--- config.mk ---
export PLATFORM = asap7
export DESIGN_NAME = mult_share_arb
export DESIGN_NICKNAME = d
export VERILOG_FILES = /design/src/rtl/mult_share_arb.sv
export SDC_FILE = /design/constraint.sdc
export NUM_CORES = 1
export LEC_CHECK = 0
export BUFFER_PORTS_ARGS = -buffer_cell BUFx2_ASAP7_75t_R
export CAP_MARGIN = 20
export CORE_ASPECT_RATIO = 0.8
export CORE_MARGIN = 1.2
export CORE_UTILIZATION = 45
export CORNER = WC
export CTS_CLUSTER_SIZE = 30
export DETAILED_ROUTE_END_ITERATION = 8
export PLACE_DENSITY = 0.76
export SLEW_MARGIN = 20
export SYNTH_ARGS = -nofsm -noshare
export SYNTH_HDL_FRONTEND = slang
export SYNTH_SLANG_ARGS = --single-unit
--- constraint.sdc ---
# times in ps, capacitances in fF
create_clock -name clk -period 630 [get_ports clk]
set_clock_uncertainty 5 [all_clocks]
set_input_delay 0 -clock clk [delete_from_list [all_inputs] [get_ports clk]]
set_output_delay 0 -clock clk [all_outputs]
set_load 0.5 [all_outputs]
--- src/rtl/mult_share_arb.sv ---
`default_nettype none
// ============================================================================
// mult_share_arb : arbiter + serial shift-add sequencer for the shared signed
//                  multiplier (port A = keypad entry, port B = compute path).
// Optional: define MULT_SAT_EN to saturate the result on overflow.
// Rev 1.0
// ============================================================================
module mult_share_arb #(
  parameter int WIDTH  = 16,
  parameter bit PRIO_B = 1'b1
) (
  input  logic             clk,
  input  logic             nRST,
  input  logic             req_a,
  input  logic [WIDTH-1:0] a_op1,
  input  logic [WIDTH-1:0] a_op2,
  output logic             done_a,
  input  logic             req_b,
  input  logic [WIDTH-1:0] b_op1,
  input  logic [WIDTH-1:0] b_op2,
  output logic             done_b,
  output logic [WIDTH-1:0] result,
  output logic             overflow,
  output logic             busy,
  output logic [1:0]       grant
);

  localparam int PW = 2 * WIDTH;
  localparam int CW = $clog2(WIDTH + 1);
  localparam logic [PW-1:0] LIM_NEG = PW'(1) << (WIDTH - 1);
  localparam logic [PW-1:0] LIM_POS = LIM_NEG - PW'(1);

  typedef enum logic [1:0] {
    S_IDLE = 2'd0,
    S_LOAD = 2'd1,
    S_RUN  = 2'd2,
    S_DONE = 2'd3
  } state_t;

  state_t r_state, w_next;

  logic             r_rearm_a, r_rearm_b;
  logic [1:0]       r_grant;
  logic [PW-1:0]    r_acc, r_mcand;
  logic [WIDTH-1:0] r_mplier;
  logic [CW-1:0]    r_cnt;
  logic             r_sign;
  logic             r_done_a, r_done_b;
  logic [WIDTH-1:0] r_result;
  logic             r_ovf;

  logic             w_elig_a, w_elig_b, w_pick_b;
  logic [WIDTH-1:0] w_op1, w_op2, w_mag1, w_mag2;
  logic [WIDTH-1:0] w_prod_lo, w_res;
  logic             w_ovf;

  assign w_elig_a = req_a & r_rearm_a;
  assign w_elig_b = req_b & r_rearm_b;
  assign w_pick_b = w_elig_b & (PRIO_B | ~w_elig_a);

  assign w_op1  = r_grant[1] ? b_op1 : a_op1;
  assign w_op2  = r_grant[1] ? b_op2 : a_op2;
  // The most negative value maps to 2^(WIDTH-1), which still fits unsigned.
  assign w_mag1 = w_op1[WIDTH-1] ? (~w_op1 + WIDTH'(1)) : w_op1;
  assign w_mag2 = w_op2[WIDTH-1] ? (~w_op2 + WIDTH'(1)) : w_op2;

  // Only the low half of the signed product is ever returned, and negating a
  // zero magnitude yields zero, so a zero product can never come out negative.
  assign w_prod_lo = r_sign ? (~r_acc[WIDTH-1:0] + WIDTH'(1)) : r_acc[WIDTH-1:0];
  assign w_ovf     = r_sign ? (r_acc > LIM_NEG) : (r_acc > LIM_POS);

`ifdef MULT_SAT_EN
  assign w_res = w_ovf ? (r_sign ? {1'b1, {(WIDTH-1){1'b0}}} : {1'b0, {(WIDTH-1){1'b1}}})
                       : w_prod_lo;
`else
  assign w_res = w_prod_lo;
`endif

  always_ff @(posedge clk or negedge nRST) begin
    if (!nRST) r_state <= S_IDLE;
    else       r_state <= w_next;
  end

  always_comb begin
    w_next = r_state;
    case (r_state)
      S_IDLE: if (w_elig_a | w_elig_b) w_next = S_LOAD;
      S_LOAD: w_next = S_RUN;
      S_RUN:  if (r_cnt == CW'(1)) w_next = S_DONE;
      S_DONE: w_next = S_IDLE;
      default: w_next = S_IDLE;
    endcase
  end

  always_ff @(posedge clk or negedge nRST) begin
    if (!nRST) begin
      r_rearm_a <= 1'b1;
      r_rearm_b <= 1'b1;
      r_grant   <= 2'b00;
      r_acc     <= '0;
      r_mcand   <= '0;
      r_mplier  <= '0;
      r_cnt     <= '0;
      r_sign    <= 1'b0;
      r_done_a  <= 1'b0;
      r_done_b  <= 1'b0;
      r_result  <= '0;
      r_ovf     <= 1'b0;
    end else begin
      r_done_a <= 1'b0;
      r_done_b <= 1'b0;

      // A low req re-arms the port; a completion disarms it until req drops.
      if (!req_a)                                 r_rearm_a <= 1'b1;
      else if (r_state == S_DONE && r_grant[0])   r_rearm_a <= 1'b0;
      if (!req_b)                                 r_rearm_b <= 1'b1;
      else if (r_state == S_DONE && r_grant[1])   r_rearm_b <= 1'b0;

      case (r_state)
        S_IDLE: begin
          if (w_elig_a | w_elig_b) r_grant <= w_pick_b ? 2'b10 : 2'b01;
        end
        S_LOAD: begin
          r_mcand  <= {{WIDTH{1'b0}}, w_mag1};
          r_mplier <= w_mag2;
          r_sign   <= w_op1[WIDTH-1] ^ w_op2[WIDTH-1];
          r_acc    <= '0;
          r_cnt    <= CW'(WIDTH);
        end
        S_RUN: begin
          if (r_mplier[0]) r_acc <= r_acc + r_mcand;
          r_mcand  <= r_mcand << 1;
          r_mplier <= r_mplier >> 1;
          r_cnt    <= r_cnt - CW'(1);
        end
        S_DONE: begin
          r_result <= w_res;
          r_ovf    <= w_ovf;
          r_done_a <= r_grant[0];
          r_done_b <= r_grant[1];
          r_grant  <= 2'b00;
        end
        default: r_grant <= 2'b00;
      endcase
    end
  end

  assign done_a   = r_done_a;
  assign done_b   = r_done_b;
  assign result   = r_result;
  assign overflow = r_ovf;
  assign busy     = (r_state != S_IDLE);
  assign grant    = r_grant;

endmodule
`default_nettype wire

==> metrics.md, run 1 <==
| Metric | Value |
|---|---|
| Max-slew headroom | `0.297` |
| YS warnings | `1` |
| M2 wire length | `1270 µm` |
| M4 WL post-DR | `379 µm` |
| Post-synthesis xor/xnor area fraction | `0.124` |
| TritonCTS clock tree | `built` |
| Critical Path Source | `grant[1]` |
| Flop-to-flop setup slack | `16 ps` |
| Max Cap Viol | `0` |
| Unrepaired setup endpoints after global routing | `no` |
| Worst Setup Path Type | `register to register` |
| CTS Buf Count | `9` |
| H-tree lvl count | `3` |
| Ports | `90` |
| Slowest CP cell | `DFFASRHQNx1` |
| CP max stage delay | `100 ps` |
| Synth Flop Type | `DFFASRHQNx1` |
| Die height | `18.1 µm` |
| WL final | `3000 µm` |
| Critical Path Fanout Max | `28` |
| Final Util | `0.526` |
| Tmin final | `614 ps` |
| Sequential share of the synthesized area | `0.302` |
| Setup total negative slack | `0 ps` |
| R2R Path End | `r_mcand[15]` |
| Core area | `302 µm²` |
| Dpl hpwl | `2340 µm` |
| Critical-path cell list | `BUFx6f > AND2x2 > AO21x1 > OR5x1 > AO21x2 > OR3x1 > OR5x1 > BUFx2 > NAND2x1 > BUFx2` |
| Area Growth Syn to Fin | `14.0%` |
| Worst EP required | `701 ps` |
| Reg2Reg Depth | `10` |
| Worst skew pair latency | `103 ps` |
| Simple-gate portion of the synthesized area | `0.201` |
| Antenna cell count | `0` |
| Largest net degree at the start of global routing | `49` |
| Vias per cell | `7.44` |
| Pwr per Cell Area | `9340 nW/µm²` |
| Synth cell types | `45` |
| Fmax | `1.63 GHz` |
| I/O Buffers | `89` |
| Pwr Total | `1.48 mW` |
| Worst Max-Slew Pin Slew | `225 ps` |
| Total global routing overflow | `0` |
| Worst r2r src | `grant[1]` |
| Clock root buffer master | `BUFx4` |
| Setup violations, final | `0` |
| Peak VDD IR | `2840 µV` |
| Compound-Gate Fraction of Synth Area | `0.286` |
| Synth Register Bits | `111` |
| Rows | `57` |
| Fin. Hold Viols | `0` |
| Leak | `1570 nW` |
| Die span in x | `22.1 µm` |
| Post-route DRC | `0` |
| Tcrit/Tclk final | `0.975` |
| Remaining antenna violation count | `0` |
| Mapped Area | `139 µm²` |
| Largest family of logic cells by synthesized area | `compound AO/OA/AOI/OAI gates` |
| Nature of the critical path endpoint | `register` |
| Filler cells | `1523` |
| Gr usage total | `0.0905` |
| Setup crit start kind | `register` |
| DIE AREA | `400 µm²` |
| DR WL M3 | `1320 µm` |
| Routability cong. | `0.581` |
| Ratio of cells with drive above 1 in the final layout | `0.448` |
| Routed WL per cell | `2.12 µm` |
| Adder-Cell Fraction of Synth Area | `0.0156` |
| Post-Syn Instances | `1047` |
| Effective utilization at floorplan | `0.461` |
| First-pass GRT wire length | `4740 µm` |
| Deepest clock path buffer count | `2` |
| Number of global-route vias before repair | `9288` |
| Hold WC Path Type | `input pin to register` |
| Slew Limit Fails | `0` |
| Crit path DAT | `685 ps` |
| CTS clk-pin slew, worst paths | `48 ps` |
| DR pass1 iterations | `4` |
| Final net count | `1365` |
| Worst setup endpoint | `r_mcand[15]` |
| Vias | `10500` |
| Cell family with most CP delay | `simple AND/OR/NAND/NOR gates` |
| DRT iter0 DRCs | `210` |
| Clk sinks | `111` |
| Asr flop ratio synth | `1.00` |
| Mean Syn Cell Area | `0.133 µm²` |
| Status | `complete, no violations` |
| Worst path depth | `10` |
| Crit path buf inv count | `3` |
-- power breakdown --
part | leakage [nW] | internal (mW) | switching, mW
Combinational | 1290 | 0.542 | 0.504
Sequential | 248 | 0.255 | 0.0864
Clock | 30.9 | 0.0353 | 0.0567
Total | 1570 | 0.833 | 0.647
-- layer usage --
| metal | part of all wire | track usage | vias to the layer above |
|---|---|---|---|
| M1 | - | - | 4004 |
| M2 | 0.42 | 0.247 | 5807 |
| M3 | 0.44 | 0.161 | 677 |
| M4 | 0.13 | 0.0262 | 44 |
| M5 | 0.010 | 0.0103 | 0 |
| M6 | 0 | 0 | 0 |
| M7 | 0 | 0 | - |
-- area by class of cell --
cell class | count | area (µm²) | area share
sequential | 111 | 42.1 | 0.265
multi-input combinational | 784 | 87.2 | 0.550
clock inverter | 4 | 0.816 | 0.00515
clock buffer | 12 | 1.40 | 0.00883
tie | 111 | 4.86 | 0.0306
tap | 114 | 3.32 | 0.0210
inverter | 60 | 2.67 | 0.0168
timing repair buffer | 219 | 16.3 | 0.103
-- registers in the layout, summed over array words and instances, names as in the netlist --
| name | cells |
|---|---|
| done_a | 1 |
| done_b | 1 |
| grant | 2 |
| overflow | 1 |
| r_acc | 32 |
| r_cnt | 5 |
| r_mcand | 32 |
| r_mplier | 16 |
| r_rearm_a | 1 |
| r_rearm_b | 1 |
| r_sign | 1 |
| r_state | 2 |
| result | 16 |
-- Yosys cell counts (2+ instances only) --
cell type | number | area, µm²
NAND3x1 | 2 | 0.321
NAND2x1 | 67 | 5.86
DFFASRHQNx1 | 111 | 42.1
AND2x2 | 75 | 6.56
OR4x1 | 7 | 0.714
OA222x2 | 3 | 0.525
BUFx6f | 5 | 0.729
AND5x1 | 3 | 0.350
OR3x1 | 33 | 2.89
NOR3x1 | 2 | 0.321
OAI21x1 | 53 | 6.18
AOI211x1 | 2 | 0.350
OR2x2 | 42 | 3.67
OA21x2 | 58 | 5.92
AOI22x1 | 2 | 0.292
INVx1 | 60 | 2.62
BUFx3 | 15 | 1.31
AO211x2 | 3 | 0.700
OA31x2 | 5 | 1.09
AOI21x1 | 20 | 2.33
NOR2x1 | 21 | 1.84
AO32x1 | 6 | 0.700
XOR2x2 | 55 | 8.82
OR5x1 | 4 | 0.467
AND4x1 | 20 | 2.04
OA211x2 | 26 | 3.03
AO21x2 | 3 | 0.306
AND3x1 | 29 | 2.54
MAJx2 | 15 | 1.97
AO21x1 | 119 | 10.4
XNOR2x2 | 48 | 7.70
AO221x1 | 3 | 0.437
XNOR2x1 | 3 | 0.525
AO22x1 | 2 | 0.262
BUFx2 | 70 | 5.10
OA22x2 | 11 | 1.60
OAI22x1 | 36 | 5.25
-- cells by family after synthesis --
kind of cell / Yosys count
compound gates: 354
xor+xnor: 107
fa+ha+maj: 16
buf+inv: 151
flops: 111
other cells: 1
simple gates: 307
-- layout by cell type, fill, tap and decap left out, types with 21 or more instances in the layout --
| master | instances |
|---|---|
| DFFASRHQNx1 | 111 |
| XOR2x2 | 55 |
| OA21x2 | 58 |
| NOR2x1 | 21 |
| OA211x2 | 26 |
| AND3x1 | 29 |
| OAI22x1 | 36 |
| AND2x2 | 75 |
| INVx1 | 59 |
| BUFx2 | 211 |
| OAI21x1 | 53 |
| OR3x1 | 33 |
| AO21x1 | 119 |
| NAND2x1 | 67 |
| XNOR2x2 | 48 |
| OR2x2 | 42 |
| TIEHIx1 | 111 |
-- worst min path at each step --
| stage | cells past startpoint | endpoint | startpoint | slack [ps] |
|---|---|---|---|---|
| 5_1_grt | 5 | r_mplier[13] | b_op2[13] | 2 |
| 3_5_place_dp | 2 | r_rearm_b | req_b | 15 |
| 2_1_floorplan | 0 | r_rearm_a | nRST | -48 |
| 3_3_place_gp | 2 | r_rearm_b | req_b | 15 |
| 6_report | 5 | r_mplier[12] | a_op2[12] | 4 |
| 4_1_cts | 4 | r_mcand[9] | b_op1[9] | 0.8 |
-- metrics by stage --
| stage | cells | setup WS, ps | hold WS (ps) | cell area, µm² |
|---|---|---|---|---|
| 3_5_place_dp | 1339 | 32.4 | 15.1 | 152 |
| 6_report | 1415 | 15.6 | 4.26 | 159 |
| 5_1_grt | 1415 | 7.12 | 1.63 | 159 |
| 2_1_floorplan | 1157 | 67.5 | -47.8 | 144 |
| 3_3_place_gp | 1339 | 41.0 | 14.6 | 152 |
| 4_1_cts | 1411 | 4.38 | 0.840 | 158 |
-- worst reg2reg max path: cells and delay by family, from the launching register on --
kind	cells	stage delay, ps
and+or+nand+nor	5	281
AOI/OAI and AO/OA	2	96
buffers and inverters	3	106
DFF	1	100
-- timing repair --
action                     in CTS  in global routing
hold endpoints to repair       71                  4
hold buffers                   56                  4
setup endpoints to repair       0                  2
setup buffers                   0                  0
Note: power is estimated with default switching activity, not from simulation.
==> run 2: changes to the inputs <==
--- a/config.mk
+++ b/config.mk
@@ -5,7 +5,6 @@
 export SDC_FILE = /design/constraint.sdc
 export NUM_CORES = 1
 export LEC_CHECK = 0
-export BUFFER_PORTS_ARGS = -buffer_cell BUFx2_ASAP7_75t_R
 export CAP_MARGIN = 20
 export CORE_ASPECT_RATIO = 0.8
 export CORE_MARGIN = 1.2
@@ -13,7 +12,8 @@
 export CORNER = WC
 export CTS_CLUSTER_SIZE = 30
 export DETAILED_ROUTE_END_ITERATION = 8
-export PLACE_DENSITY = 0.76
+export DONT_BUFFER_PORTS = 1
+export PLACE_DENSITY = 0.73
 export SLEW_MARGIN = 20
 export SYNTH_ARGS = -nofsm -noshare
 export SYNTH_HDL_FRONTEND = slang
==> run 2 against run 1 <==
Hold slack worse by 2.3 ps. Global-route usage hardly changed. Critical path depth shrank 1. Combinational power about the same. Sequential power about the same. Count of clock-buffer cells in the layout decreased by 2. Non-clock buffer count is 38 lower. First-iteration DRC count rose by 12%. Die area stayed put. Register-to-register slack improved by 9 ps. Worst setup slack improved by 9.3 ps. Critical endpoint unchanged. Largest power group unchanged. Highest routed layer is now M6.
==> metrics.md, run 2 (same netlist as run 1, synthesis figures left out) <==
| Metric | Value |
|---|---|
| Status | `complete, no violations (unchanged)` |
| Peak VDD IR | `3270 µV (was 2840 µV)` |
| Critical-path cell list | `BUFx6f > AND2x2 > AO21x1 > OR5x1 > AO21x2 > OR3x1 > OR5x1 > BUFx2 > NAND2x1 (was BUFx6f > AND2x2 > AO21x1 > OR5x1 > AO21x2 > OR3x1 > OR5x1 > BUFx2 > NAND2x1 > BUFx2)` |
| M3 usage | `0.162 (was 0.161)` |
| WL final | `3020 µm (was 3000 µm)` |
| Ratio of cells with drive above 1 in the final layout | `0.432 (was 0.448)` |
| TritonCTS clock tree | `built (unchanged)` |
| Flop-to-flop setup slack | `25 ps (was 16 ps)` |
| Unrepaired setup endpoints after global routing | `no (unchanged)` |
| Setup violations, final | `0 (unchanged)` |
| Tcrit/Tclk final | `0.961 (was 0.975)` |
| Ports | `90 (unchanged)` |
| Fmax | `1.65 GHz (was 1.63 GHz)` |
| Setup total negative slack | `0 ps (unchanged)` |
| Slew Limit Fails | `0 (unchanged)` |
| Slowest CP cell | `DFFASRHQNx1 (unchanged)` |
| I/O Buffers | `0 (was 89)` |
| Post-route DRC | `0 (unchanged)` |
| Effective utilization at floorplan | `0.461 (unchanged)` |
| Nature of the critical path endpoint | `register (unchanged)` |
| Die span in x | `22.1 µm (unchanged)` |
| Tmin final | `605 ps (was 614 ps)` |
| Deepest clock path buffer count | `2 (unchanged)` |
| Critical Path Source | `grant[1] (unchanged)` |
| Worst Setup Path Type | `register to register (unchanged)` |
| Worst Max-Slew Pin Slew | `201 ps (was 225 ps)` |
| Number of global-route vias before repair | `9078 (was 9288)` |
| Hold WC Path Type | `input pin to register (unchanged)` |
| Max-slew headroom | `0.372 (was 0.297)` |
| Setup crit start kind | `register (unchanged)` |
| Fin cells | `1377 (was 1415)` |
| CTS clk-pin slew, worst paths | `53 ps (was 48 ps)` |
| Crit path DAT | `679 ps (was 685 ps)` |
| Gr usage total | `0.0909 (was 0.0905)` |
| H-tree lvl count | `3 (unchanged)` |
| Die height | `18.1 µm (unchanged)` |
| Worst r2r src | `grant[1] (unchanged)` |
| CP max stage delay | `104 ps (was 100 ps)` |
| Gr busiest metal | `M2 (unchanged)` |
| Most used cell, CP | `OR5x1` |
| Routability cong. | `0.614 (was 0.581)` |
| Design area | `156 µm² (was 159 µm²)` |
| Fin. Hold Viols | `0 (unchanged)` |
| Core area | `302 µm² (unchanged)` |
| Max Cap Viol | `0 (unchanged)` |
| Total global routing overflow | `0 (unchanged)` |
| Worst EP required | `703 ps (was 701 ps)` |
| Worst skew pair latency | `107 ps (was 103 ps)` |
| Dpl hpwl | `2300 µm (was 2340 µm)` |
| DR pass1 iterations | `4 (unchanged)` |
| Cell count after placement | `1250 (was 1339)` |
| Biggest regs | `r_acc: 32 flops, r_mcand: 32 flops (unchanged)` |
| Rows | `57 (unchanged)` |
| Clock root buffer master | `BUFx4 (unchanged)` |
| Pwr per Cell Area | `9600 nW/µm² (was 9340 nW/µm²)` |
| Critical Path Fanout Max | `38 (was 28)` |
| Most common cell after layout, fill and taps aside | `BUFx2 (unchanged)` |
| Dpl cell area | `145 µm² (was 152 µm²)` |
| DRT iter0 DRCs | `235 (was 210)` |
| Worst setup endpoint | `r_mcand[15] (unchanged)` |
| CTS Buf Count | `9 (unchanged)` |
| Remaining antenna violation count | `0 (unchanged)` |
| Commonest cells after routing, fill and taps aside | `173 x BUFx2, 119 x AO21x1, 111 x DFFASRHQNx1, 111 x TIEHIx1, 75 x AND2x2 (was 211 x BUFx2, 119 x AO21x1, 111 x DFFASRHQNx1, 111 x TIEHIx1, 75 x AND2x2)` |
| Grt M4 use | `0.0282 (was 0.0262)` |
| Vias per cell | `7.56 (was 7.44)` |
| Reg2Reg Depth | `9 (was 10)` |
| First-pass GRT wire length | `4750 µm (was 4740 µm)` |
| Vias | `10400 (was 10500)` |
| DIE AREA | `400 µm² (unchanged)` |
| Final net count | `1327 (was 1365)` |
| GRT M2 Usage | `0.247 (about the same)` |
| Antenna cell count | `0 (unchanged)` |
| Routed WL per cell | `2.19 µm (was 2.12 µm)` |
| Area Growth Syn to Fin | `12.4% (was 14.0%)` |
| R2R Path End | `r_mcand[15] (unchanged)` |
| Leak | `1540 nW (was 1570 nW)` |
| Largest net degree at the start of global routing | `112 (was 49)` |
| Clk sinks | `111 (unchanged)` |
run 2: cell types whose count changed in the layout (fill, tap and decap cells not counted), moves of 2 or more:
cell	before	now
CKINVDCx5p33	2	0
BUFx5	2	0
BUFx10	2	0
BUFx24	0	2
BUFx8	0	2
BUFx2	211	173
run 2: per-layer routing:
| metal | vias to the layer above | wire [µm] |
|---|---|---|
| M1 | 3927 | - |
| M2 | 5788 | 1270 |
| M3 | 648 | 1340 |
| M4 | 42 | 371 |
| M5 | 4 | 34 |
| M6 | 0 | 1 |
| M7 | - | 0 |
run 2: what timing repair did:
item                                    CTS  global route
hold buffers                            105             4
hold endpoints to repair                148             9
endpoints found under the setup margin    0             4
setup buffers                             0             0
run 2: power by group:
group	leakage, nW	switching [mW]	internal, mW
logic	1260	0.508	0.557
registers	248	0.0891	0.255
clock network	29.5	0.0621	0.0283
total	1540	0.660	0.841
run 2: worst max-delay path, delay by kind of cell (launching register included):
| kind | cells | cell delay, ps |
|---|---|---|
| DFF | 1 | 104 |
| and+or+nand+nor | 5 | 282 |
| AOI/OAI and AO/OA | 2 | 95 |
| buffers and inverters | 2 | 85 |
run 2: how the worst min path moves through the flow:
| stage | start | endpoint | cells after the start |
|---|---|---|---|
| CTS | a_op2[1] | r_mplier[1] | 5 |
| global placement | nRST | r_acc[27] | 0 |
| finish | b_op2[13] | r_mplier[15] | 6 |
| floorplan | nRST | r_rearm_a | 0 |
| global route | b_op2[3] | r_mplier[5] | 5 |
| detailed placement | nRST | r_acc[29] | 0 |
run 2: area by class of cell:
type	count	area, µm²
Multi-Input combinational cell	784	87.2
Inverter	60	2.65
Fill cell	1531	145
Tie cell	111	4.86
Clock buffer	10	0.991
Clock inverter	6	1.14
Timing Repair Buffer	181	14.3
Tap cell	114	3.32
Sequential cell	111	42.1
run 2: metrics by stage:
stage / total power, mW / worst slack, ps / hold slack, ps / util
after floorplan: 1.26 / 67.5 / -47.8 / -
after global placement: 1.35 / 40.1 / -27.2 / 0.482
after detailed placement: 1.36 / 28.7 / -27.2 / 0.482
after CTS: 1.49 / 10.9 / 1.67 / 0.515
after global routing: 1.56 / 8.01 / 0.0115 / 0.519
final: 1.50 / 24.8 / 1.96 / 0.519
